<file path="src/rtl/regfile_wb_arbiter.sv">
// regfile_wb_arbiter: arbitrates ALU and load write-backs onto the CR16 regfile port and tracks pending writes.
// Optional CR16_WB_ROUND_ROBIN_EN replaces fixed MEM priority with alternating grants.
module regfile_wb_arbiter #(
  parameter int MAX_WAIT = 4
) (
  input  logic        I_CLK,
  input  logic        I_NRESET,
  input  logic        I_ALU_VALID,
  input  logic [3:0]  I_ALU_DEST,
  input  logic [15:0] I_ALU_DATA,
  output logic        O_ALU_READY,
  input  logic        I_MEM_VALID,
  input  logic [3:0]  I_MEM_DEST,
  input  logic [15:0] I_MEM_DATA,
  output logic        O_MEM_READY,
  input  logic        I_ISSUE_VALID,
  input  logic [3:0]  I_ISSUE_DEST,
  output logic [15:0] O_REG_BUS,
  output logic [15:0] O_REG_ENABLE,
  output logic [15:0] O_PENDING
);
  localparam logic [3:0] MW = 4'(MAX_WAIT);
  logic [3:0]  alu_wait_q, alu_wait_d, mem_wait_q, mem_wait_d;
  logic        last_mem_q, last_mem_d;
  logic [15:0] reg_bus_q, reg_bus_d, reg_enable_q, reg_enable_d, pending_q, pending_d;
  logic        mem_win, alu_win, gnt;
  logic [3:0]  dest;
  logic [15:0] data, wr_mask;
  always_comb begin
`ifdef CR16_WB_ROUND_ROBIN_EN
    mem_win = I_MEM_VALID & (~I_ALU_VALID | ~last_mem_q);
`else
    mem_win = I_MEM_VALID & ~(I_ALU_VALID & (alu_wait_q == MW));
`endif
    alu_win = I_ALU_VALID & ~mem_win;
    O_MEM_READY = mem_win;
    O_ALU_READY = alu_win;
    gnt = mem_win | alu_win;
    dest = mem_win ? I_MEM_DEST : I_ALU_DEST;
    data = mem_win ? I_MEM_DATA : I_ALU_DATA;
    wr_mask = gnt ? 16'd1 << dest : 16'd0;
    alu_wait_d = (I_ALU_VALID & ~alu_win) ? ((alu_wait_q == MW) ? alu_wait_q : alu_wait_q + 4'd1) : 4'd0;
    mem_wait_d = (I_MEM_VALID & ~mem_win) ? ((mem_wait_q == MW) ? mem_wait_q : mem_wait_q + 4'd1) : 4'd0;
    last_mem_d = mem_win ? 1'b1 : (alu_win ? 1'b0 : last_mem_q);
    reg_enable_d = wr_mask;
    reg_bus_d = gnt ? data : reg_bus_q;
    // a same-cycle issue re-marks the register: the newer writer is still outstanding
    pending_d = (pending_q & ~wr_mask) | (I_ISSUE_VALID ? 16'd1 << I_ISSUE_DEST : 16'd0);
  end
  always_ff @(posedge I_CLK or negedge I_NRESET) begin
    if (!I_NRESET) begin
      alu_wait_q   <= '0;
      mem_wait_q   <= '0;
      last_mem_q   <= 1'b1;
      reg_bus_q    <= '0;
      reg_enable_q <= '0;
      pending_q    <= '0;
    end else begin
      alu_wait_q   <= alu_wait_d;
      mem_wait_q   <= mem_wait_d;
      last_mem_q   <= last_mem_d;
      reg_bus_q    <= reg_bus_d;
      reg_enable_q <= reg_enable_d;
      pending_q    <= pending_d;
    end
  end
  assign O_REG_BUS    = reg_bus_q;
  assign O_REG_ENABLE = reg_enable_q;
  assign O_PENDING    = pending_q;
endmodule
</file>
<file path="config.mk">
export PLATFORM = asap7
export DESIGN_NAME = regfile_wb_arbiter
export DESIGN_NICKNAME = d
export VERILOG_FILES = /design/src/rtl/regfile_wb_arbiter.sv
export SDC_FILE = /design/constraint.sdc
export NUM_CORES = 1
export LEC_CHECK = 0
export BUFFER_PORTS_ARGS = -buffer_cell BUFx2_ASAP7_75t_R
export CAP_MARGIN = 20
export CORE_MARGIN = 1.2
export CORE_UTILIZATION = 45
export CORNER = TC
export CTS_CLUSTER_SIZE = 25
export DETAILED_ROUTE_END_ITERATION = 10
export GPL_ROUTABILITY_DRIVEN = 1
export MAX_ROUTING_LAYER = M5
export PLACE_DENSITY = 0.74
export RECOVER_POWER = 25
export REMOVE_ABC_BUFFERS = 1
export SYNTH_ARGS = -nofsm -noshare
export SYNTH_HDL_FRONTEND = slang
export SYNTH_SLANG_ARGS = --single-unit
</file>
<file path="constraint.sdc">
# times in ps, capacitances in fF
create_clock -name I_CLK -period 335 [get_ports I_CLK]
set_input_delay 33.5 -clock I_CLK [delete_from_list [all_inputs] [get_ports I_CLK]]
set_output_delay 33.5 -clock I_CLK [all_outputs]
set_load 1 [all_outputs]
</file>
==> results of run 1 <==
-- final timing paths --
kind / from / end / slack (ps) / depth (start not counted)
worst max-delay path: alu_wait_q[3] / O_ALU_READY / 13 / 5
worst min-delay path: I_ALU_DATA[10] / O_REG_BUS[10] / 3 / 3
worst max register to register: alu_wait_q[3] / O_PENDING[12] / 45 / 5
worst min register to register: O_PENDING[15] / O_PENDING[15] / 54 / 1
max in group asynchronous: I_NRESET / O_PENDING[2] / 275 / 1
min in group asynchronous: I_NRESET / O_REG_ENABLE[6] / 14 / 1
-- flip-flops by register name, indices dropped and copies added (netlist names) --
name,flops
O_PENDING,16
O_REG_BUS,16
O_REG_ENABLE,16
alu_wait_q,4
-- cells by family (layout without fill, tap and decap cells) --
group,count (synthesis),in the layout
AOI/OAI and AO/OA,76,76
xor gates and xnor gates,2,2
buffers and inverters,92,213
DFF,52,52
other,1,52
and+or+nand+nor,86,86
-- critical path, delay by kind of cell (launching register included) --
kind	cells	cell delay, ps
and+or+nand+nor	4	129
buffers and inverters	1	20
DFF	1	78
-- routing by layer --
metal / global-route usage / routed length (um)
M4: 0.02102 / 99
M7: - / 0
M6: - / 0
M2: 0.1887 / 360
M3: 0.1596 / 497
M5: 0.02632 / 57
-- layout make-up --
type                    count  area [um2]  area share
clock buffers               5      0.3645    0.006477
flip-flops and latches     52       19.71      0.3503
inverters                  68       2.989     0.05311
tie cells                  52       2.274     0.04041
well taps                  70       2.041     0.03627
multi-input cells         164       18.25      0.3244
clock inverters             3      0.4666    0.008290
repair buffers            137       10.18      0.1808
-- metrics by stage --
step / total power, W / hold slack (ps) / worst slack [ps] / std cells
4_1_cts: 0.0003706 / 0.1145 / 13.50 / 542
5_1_grt: 0.0003841 / 0.1336 / 2.149 / 551
3_3_place_gp: 0.0002844 / 56.65 / 40.63 / 510
6_report: 0.0003699 / 2.801 / 13.12 / 551
2_1_floorplan: 0.0002335 / 12.34 / 3.466 / 336
3_5_place_dp: 0.0002863 / 57.11 / 33.36 / 510
-- cells in the final DEF, fill, tap and decap left out, types with 2 or more instances in the layout --
cell         instances
OR2x2                3
AO31x2               2
TIEHIx1             52
XOR2x2               2
BUFx3                8
AO211x2              4
AO32x1              17
AO221x1              6
OA21x2               2
NAND2x1              9
NOR3x1               2
AND5x1               2
OAI21x1              8
OA31x2               3
OA211x2              2
AND2x2               9
AOI21x1              4
AND4x1              14
OR3x1                4
INVx1               67
AND3x1              14
AO21x1              25
INVx3                2
AND4x2               4
DFFASRHQNx1         52
NOR2x1               7
BUFx2              133
OR4x1               12
-- power groups by stage --
stage / logic, W / clock network, W / registers (W)
3_3_place_gp: 0.000110 / 0 / 0.000174
3_5_place_dp: 0.000112 / 0 / 0.000175
4_1_cts: 0.000116 / 0.0000850 / 0.000169
2_1_floorplan: 0.0000598 / 0 / 0.000174
6_report: 0.000118 / 0.0000832 / 0.000169
5_1_grt: 0.000125 / 0.0000890 / 0.000170
-- what timing repair did --
item                                   in CTS  in global routing
hold buffers                               21                  9
setup buffers                               3                  0
gates resized for setup                     0                  0
setup endpoints to repair                   1                  0
endpoints found under the hold margin      16                  9
==> results.yml, run 1 <==
clocking:
  clk_latency_ps: 59
  clock_tree.buffer_depth: 2
  cts_max_level: 2
  root_buffer: "BUFx2"
  cts_inserted_buffers: 5
  path_clk_slew_ps: 51
  cts_tree: "built"
  clock_sinks: 52
critical_path:
  end_kind: "primary output"
  crit_type: "register to primary output"
  slowest_stage: "DFFASRHQNx1"
  critPathMaxFanout: 10
  slowest_delay_ps: 78
  path_cells: "NAND2x2 > OR4x2 > AND2x4 > NOR2x2 > BUFx2"
  cp.arrival_ps: 288
  required_ps: 302
  start_kind: "register"
power_and_ir_drop:
  internal_power_w: 0.0002369
  swShare: 0.3594
  seq_power_share: 0.457
  p_comb_frac: 0.318
  switchingPower_w: 0.0001329
  p_clk_frac: 0.225
  power.static_leakage_nw: 37.32
  powerDensity_mw_per_mm2: 6573
  vdd_ir_drop_max_mv: 2.459
final_layout:
  fill_cells: 476
  antenna_cells: 0
  area_growth_syn_to_layout_pct: 31.07
  fin_nets: 529
  drive_above_1_share: 0.3784
  postLayoutCoreUtil: 0.6127
  final_cell_area_um2: 56.28
floorplan:
  die_x_um: 12.17
  core_um2: 91.85
  num_rows: 35
  die_h_um: 12.17
  fp.dieArea_um2: 148.1
  start_util: 0.4675
  io_pins: 99
sta:
  post-route-period-util: 0.9608
  final_max_slew_viol_count: 0
  rsz0062_at_grt: "false"
  hold_violations: 0
  setup_tns_ps: 0
  worstMarginPinSlew_ps: 228.3
  period_needed_ps: 321.9
  fmax_mhz: 3107
  finClkSkew_ps: 6.279
  final-setup-viol-count: 0
  slew-limit-headroom: 0.2867
logic_synthesis:
  yosys-top-cells-count: "INVx1 (67), DFFASRHQNx1 (52), AO21x1 (25)"
  syn_area_um2: 42.94
  synth_ff_type: "DFFASRHQNx1"
  yosysUniqueCellTypes: 38
  synth_top_area_frac: 0.4591
  async_reset_ff_frac: 1.000
  synth_fa_ha_area_frac: 0
  synth.area.top_cells: "DFFASRHQNx1 (46%), INVx1 (6.8%), AO21x1 (5.1%)"
  syn_avg_cell_area_um2: 0.1390
  yosysTopAreaCell: "DFFASRHQNx1"
  synth-compound-area-share: 0.2190
  synth_comb_area_leader: "compound AO/OA/AOI/OAI gates"
  synth_cells: 309
  yosysWarnings: 1
  seq_area_frac_synth: 0.4591
  synth-simple-area-share: 0.1986
  synth.most_common_cell: "INVx1"
  synthXorXnorAreaFrac: 0.007470
  ys_ff_latch: 52
placed_design:
  io_buffer_count: 98
  placed_area_um2: 53.00
  place_hpwl_um: 760.7
  gp_congestion: 0.5779
route:
  wire_per_inst_um: 1.842
  wirelength_um: 1015
  drtAntennaViolNets: 0
  routed-via-count: 3599
  route.detailed.drc: 0
  drt_pass1_iterations: 4
  viasPerCell: 6.532
  drt_iter0_markers: 120
global_routing:
  grt_first_pass_wirelength_um: 1597
  grt_overflow: 0
  grt_use_total: 0.1052
  grt_max_degree: 53
  grt_pass1_vias: 3314
run_status:
  outcome: "finished, final reports clean"
flow_run:
  maxCapViolCount: 0
worst_hold_path:
  hold_path.class: "input pin to register"
No activity file was read; power rests on OpenSTA's default activity.
==> run 2: changes to the inputs <==
- CORE_ASPECT_RATIO: not set -> 0.9
- CTS_CLUSTER_DIAMETER: not set -> 20
- clock period: 335 -> 415 ps (I/O delays scaled with it)
==> run 2 against run 1 <==
- critical path depth shrank 1
- non-clock buffer count shrank 19
- first-iteration DRC count shrank 9.2%
- worst setup slack gained 1.7 ps
- final cell count shrank 4.2%
- clock power shrank 16%
- global-route usage shrank 0.39 points
- combinational power shrank 23%
- core utilization shrank 1.3 points
- critical endpoint unchanged
- largest power group unchanged
- highest routed layer unchanged
==> results.yml, run 2 (synthesis gave the netlist of run 1 again) <==
global_routing:
  grt_first_pass_wirelength_um: 1517
  grt_use_m4: 0.01835
  grt_use_total: 0.1013
  grt.m2_usage: 0.1813
  grt_overflow: 0
  grt_pass1_vias: 3266
  grt_max_degree: 53
  use_m3: 0.1424
  grt.busiest_layer: "M2"
floorplan:
  start_util: 0.4722
  fp.dieArea_um2: 148.1
  io_pins: 99
  die_h_um: 11.67
  num_rows: 33
  die_x_um: 12.70
  core_um2: 90.94
route:
  wire_per_inst_um: 1.814
  drt_pass1_iterations: 4
  routed-via-count: 3434
  route.detailed.drc: 0
  wirelength_um: 958
  drtAntennaViolNets: 0
  drt_iter0_markers: 109
  viasPerCell: 6.504
sta:
  fmax_mhz: 2499
  worstMarginPinSlew_ps: 239.9
  finClkSkew_ps: 7.394
  period_needed_ps: 400.1
  post-route-period-util: 0.9642
  hold_violations: 0
  slew-limit-headroom: 0.2502
  rsz0062_at_grt: "false"
  setup_tns_ps: 0
  final_max_slew_viol_count: 0
  final-setup-viol-count: 0
final_layout:
  drive_above_1_share: 0.3528
  fin_nets: 510
  layout_common_cells: "BUFx2 (120), INVx1 (67), DFFASRHQNx1 (52), TIEHIx1 (52), AO21x1 (25)"
  final_cell_area_um2: 54.51
  final_common_cell: "BUFx2"
  area_growth_syn_to_layout_pct: 26.96
  fill_cells: 488
  antenna_cells: 0
critical_path:
  cp.depth: 4
  slowest_delay_ps: 96
  cp.arrival_ps: 359
  path_cells: "OR4x2 > AND2x4 > NOR2x2 > BUFx2"
  end_kind: "primary output"
  crit_start: "alu_wait_q[2]"
  start_kind: "register"
  worstRegToRegCells: 4
  slowest_stage: "DFFASRHQNx1"
  critPathTopFamily: "simple AND/OR/NAND/NOR gates"
  critPathMaxFanout: 25
  crit_type: "register to primary output"
  r2r-start: "alu_wait_q[2]"
  required_ps: 374
  path_buf_inv: 1
clocking:
  cts_inserted_buffers: 5
  clk_latency_ps: 58
  cts_tree: "built"
  cts_max_level: 2
  clock_sinks: 52
  clock_tree.buffer_depth: 2
  path_clk_slew_ps: 48
  root_buffer: "BUFx2"
placed_design:
  placed_area_um2: 52.47
  gp_congestion: 0.6237
  io_buffer_count: 98
  place_hpwl_um: 738.1
power_and_ir_drop:
  vdd_ir_drop_max_mv: 2.031
  powerDensity_mw_per_mm2: 5446
  power_w: 0.0002969
  power.static_leakage_nw: 35.63
worst_hold_path:
  hold_depth: 2
  min_from: "I_ALU_VALID"
  hold_path.class: "input pin to register"
flow_run:
  maxCapViolCount: 0
run_status:
  outcome: "finished, final reports clean"
==> run 2: cell types whose count changed in the layout (fill, tap and decap cells not counted), sizes merged <==
cell and delta:
BUF -17, CKINVDC -1, INV -1
==> run 2: worst reg2reg max path, stage delays in order (launching register included) <==
cell,delay (ps)
DFFASRHQNx1,96
OR4x2,89
OA33x2,71
AO221x1,35
AO32x1,32
==> run 2: timing repair <==
item	4_1_cts	5_1_grt
gates resized for setup	0	0
hold endpoints to repair	16	0
pin swaps	0	0
gates cloned	0	0
hold buffers	16	0
setup endpoints to repair	1	1
setup buffers	1	1
==> run 2: area by class of cell <==
class | instances | area [um2] | area share
clock buffers | 7 | 0.6124 | 0.01123
inverters | 68 | 2.989 | 0.05483
flip-flops and latches | 52 | 19.71 | 0.3616
repair buffers | 118 | 8.661 | 0.1589
well taps | 66 | 1.925 | 0.03530
clock inverters | 1 | 0.08748 | 0.001605
multi-input cells | 164 | 18.25 | 0.3348
tie cells | 52 | 2.274 | 0.04172
==> run 2: worst paths after layout <==
kind	slack, ps	endpoint
setup / recovery	15	O_ALU_READY
hold / removal	10	alu_wait_q[1]
setup reg to reg	89	O_PENDING[12]
hold reg to reg	53	O_PENDING[15]
max in group asynchronous	344	O_PENDING[15]
min in group asynchronous	18	O_REG_ENABLE[3]
==> run 2: where the power goes <==
group,internal [W],switching [W]
registers,0.000129,0.00000735
logic,0.0000436,0.0000474
clock network,0.0000240,0.0000456
==> run 2: routing by layer <==
layer / part of all wire / wire length (um)
M2: 0.36 / 349
M3: 0.45 / 434
M4: 0.094 / 90
M5: 0.088 / 84
M6: 0 / 0
M7: 0 / 0
==> run 2: metrics by stage <==
stage | utilization | hold WS (ps) | setup slack (ps) | std cells
2_1_floorplan | - | 20.34 | 83.47 | 336
3_5_place_dp | 0.5770 | 56.71 | 73.43 | 502
6_report | 0.5995 | 9.507 | 14.87 | 528
3_3_place_gp | 0.5770 | 56.56 | 75.81 | 502
5_1_grt | 0.5995 | 5.781 | 4.188 | 528
4_1_cts | 0.5985 | 7.767 | 9.709 | 527
==> run 3: changes to the inputs <==
- CELL_PAD_IN_SITES_DETAIL_PLACEMENT: not set -> 1
- CELL_PAD_IN_SITES_GLOBAL_PLACEMENT: not set -> 1
- CORE_UTILIZATION: 45 -> 44
- PLACE_DENSITY: 0.74 -> 0.88
==> run 3 against run 2 <==
- combinational power increased by 1%
- final cell count increased by 0.57%
- non-clock buffer count increased by 1
- die area increased by 1.8%
- total power increased by 1.6%
- sequential share of layout area decreased by 0.11 points
- core utilization decreased by 2.5 points
- sequential power about the same
- flip-flop and latch count unchanged
- hold slack got worse by 2.1 ps
- critical endpoint unchanged
==> results.yml, run 3 (synthesis gave the netlist of run 1 again) <==
final_layout:
  area_growth_syn_to_layout_pct: 27.33
  layout_common_cells: "BUFx2 (119), INVx1 (67), DFFASRHQNx1 (52), TIEHIx1 (52), AO21x1 (25)"
  antenna_cells: 0
  drive_above_1_share: 0.3542
  fin_nets: 511
  final_common_cell: "BUFx2"
critical_path:
  slowest_stage: "DFFASRHQNx1"
  end_kind: "primary output"
  critPathMaxFanout: 25
  path_cells: "OR4x2 > AND2x4 > NOR2x2 > BUFx2"
  critPathTopFamily: "simple AND/OR/NAND/NOR gates"
  required_ps: 374
  path_buf_inv: 1
  start_kind: "register"
  cp.arrival_ps: 357
  crit_type: "register to primary output"
  slowest_delay_ps: 97
clocking:
  clock_sinks: 52
  cts_inserted_buffers: 5
  cts_resized: 0
  cts_tree: "built"
  path_clk_slew_ps: 51
  clock_tree.buffer_depth: 2
  root_buffer: "BUFx2"
  clk_latency_ps: 61
  cts_max_level: 2
global_routing:
  grt_max_degree: 53
  grt_use_total: 0.1150
  grt_overflow: 0
  grt_pass1_vias: 3379
  grt_first_pass_wirelength_um: 1722
sta:
  setup_tns_ps: 0
  finClkSkew_ps: 8.154
  rsz0062_at_grt: "false"
  hold_violations: 0
  post-route-period-util: 0.9592
  worstMarginPinSlew_ps: 231.2
  fmax_mhz: 2512
  final_max_slew_viol_count: 0
  period_needed_ps: 398.1
  final-setup-viol-count: 0
  slew-limit-headroom: 0.2774
power_and_ir_drop:
  swShare: 0.3513
  p_comb_frac: 0.306
  power_w: 0.0003015
  power.static_leakage_nw: 35.87
  switchingPower_w: 0.0001059
  p_clk_frac: 0.241
  seq_power_share: 0.453
  internal_power_w: 0.0001956
  vdd_ir_drop_max_mv: 1.992
  powerDensity_mw_per_mm2: 5515
floorplan:
  start_util: 0.4511
  die_h_um: 11.77
  fp.dieArea_um2: 150.8
  num_rows: 34
  die_x_um: 12.81
  io_pins: 99
  core_um2: 95.18
route:
  routed-via-count: 3529
  drtAntennaViolNets: 0
  wirelength_um: 1092
  drt_pass1_iterations: 4
  m2Wirelength_um: 384
  wire_per_inst_um: 2.056
  drt_iter0_markers: 89
  viasPerCell: 6.646
  m4_wirelength_um: 102
  route.detailed.drc: 0
  wl_m3_um: 518
placed_design:
  io_buffer_count: 98
  gp_congestion: 0.6130
  place_hpwl_um: 804.7
worst_hold_path:
  hold_path.class: "input pin to register"
flow_run:
  maxCapViolCount: 0
run_status:
  outcome: "finished, final reports clean"
[run 3: area by class of cell]
class | count | area [um2]
tie cells | 52 | 2.274
well taps | 68 | 1.983
repair buffers | 119 | 8.748
clock inverters | 2 | 0.1750
inverters | 68 | 2.989
flip-flops and latches | 52 | 19.71
multi-input cells | 164 | 18.25
clock buffers | 6 | 0.5395
fillers | 733 | 40.50
[run 3: power groups by stage]
| stage | sequential, W | clock, W | combinational (W) |
|---|---|---|---|
| 2_1_floorplan | 0.000140 | 0 | 0.0000483 |
| 3_3_place_gp | 0.000141 | 0 | 0.0000877 |
| 3_5_place_dp | 0.000141 | 0 | 0.0000893 |
| 4_1_cts | 0.000137 | 0.0000730 | 0.0000921 |
| 5_1_grt | 0.000138 | 0.0000778 | 0.0000983 |
| 6_report | 0.000137 | 0.0000726 | 0.0000923 |
[run 3: layer usage]
layer | vias to the layer above | GRT usage | share of wire
M1 | 1317 | - | -
M2 | 1873 | 0.1978 | 0.35
M4 | 70 | 0.02104 | 0.093
M3 | 269 | 0.1715 | 0.47
M7 | - | - | 0
M6 | 0 | - | 0
M5 | 0 | 0.04296 | 0.080
[run 3: worst paths after layout]
path / from / to / slack (ps) / depth (start not counted)
max in group asynchronous: I_NRESET / alu_wait_q[1] / 347 / 1
worst min register to register: O_PENDING[4] / O_PENDING[4] / 54 / 1
worst max register to register: alu_wait_q[2] / O_PENDING[12] / 90 / 4
worst min-delay path: I_ALU_VALID / alu_wait_q[2] / 7 / 2
worst max-delay path: alu_wait_q[2] / O_ALU_READY / 17 / 4
min in group asynchronous: I_NRESET / O_PENDING[13] / 25 / 1
[run 3: repair_timing]
item / CTS / global route
hold buffers: 16 / 0
endpoints found under the setup margin: 0 / 1
endpoints found under the hold margin: 16 / 0
setup buffers: 0 / 3
[run 3: per-stage QoR]
| step | cell area [um2] | instances | hold slack [ps] | worst slack [ps] | utilization |
|---|---|---|---|---|---|
| 6_report | 54.68 | 531 | 7.401 | 16.94 | 0.5744 |
| 5_1_grt | 54.68 | 531 | 4.415 | 5.522 | 0.5744 |
| 4_1_cts | 54.41 | 528 | 7.920 | 0.06811 | 0.5717 |
| 3_5_place_dp | 52.53 | 504 | 57.01 | 73.62 | 0.5519 |
| 3_3_place_gp | 52.53 | 504 | 56.71 | 78.52 | 0.5519 |
| 2_1_floorplan | 43.23 | 336 | 20.34 | 83.47 | - |
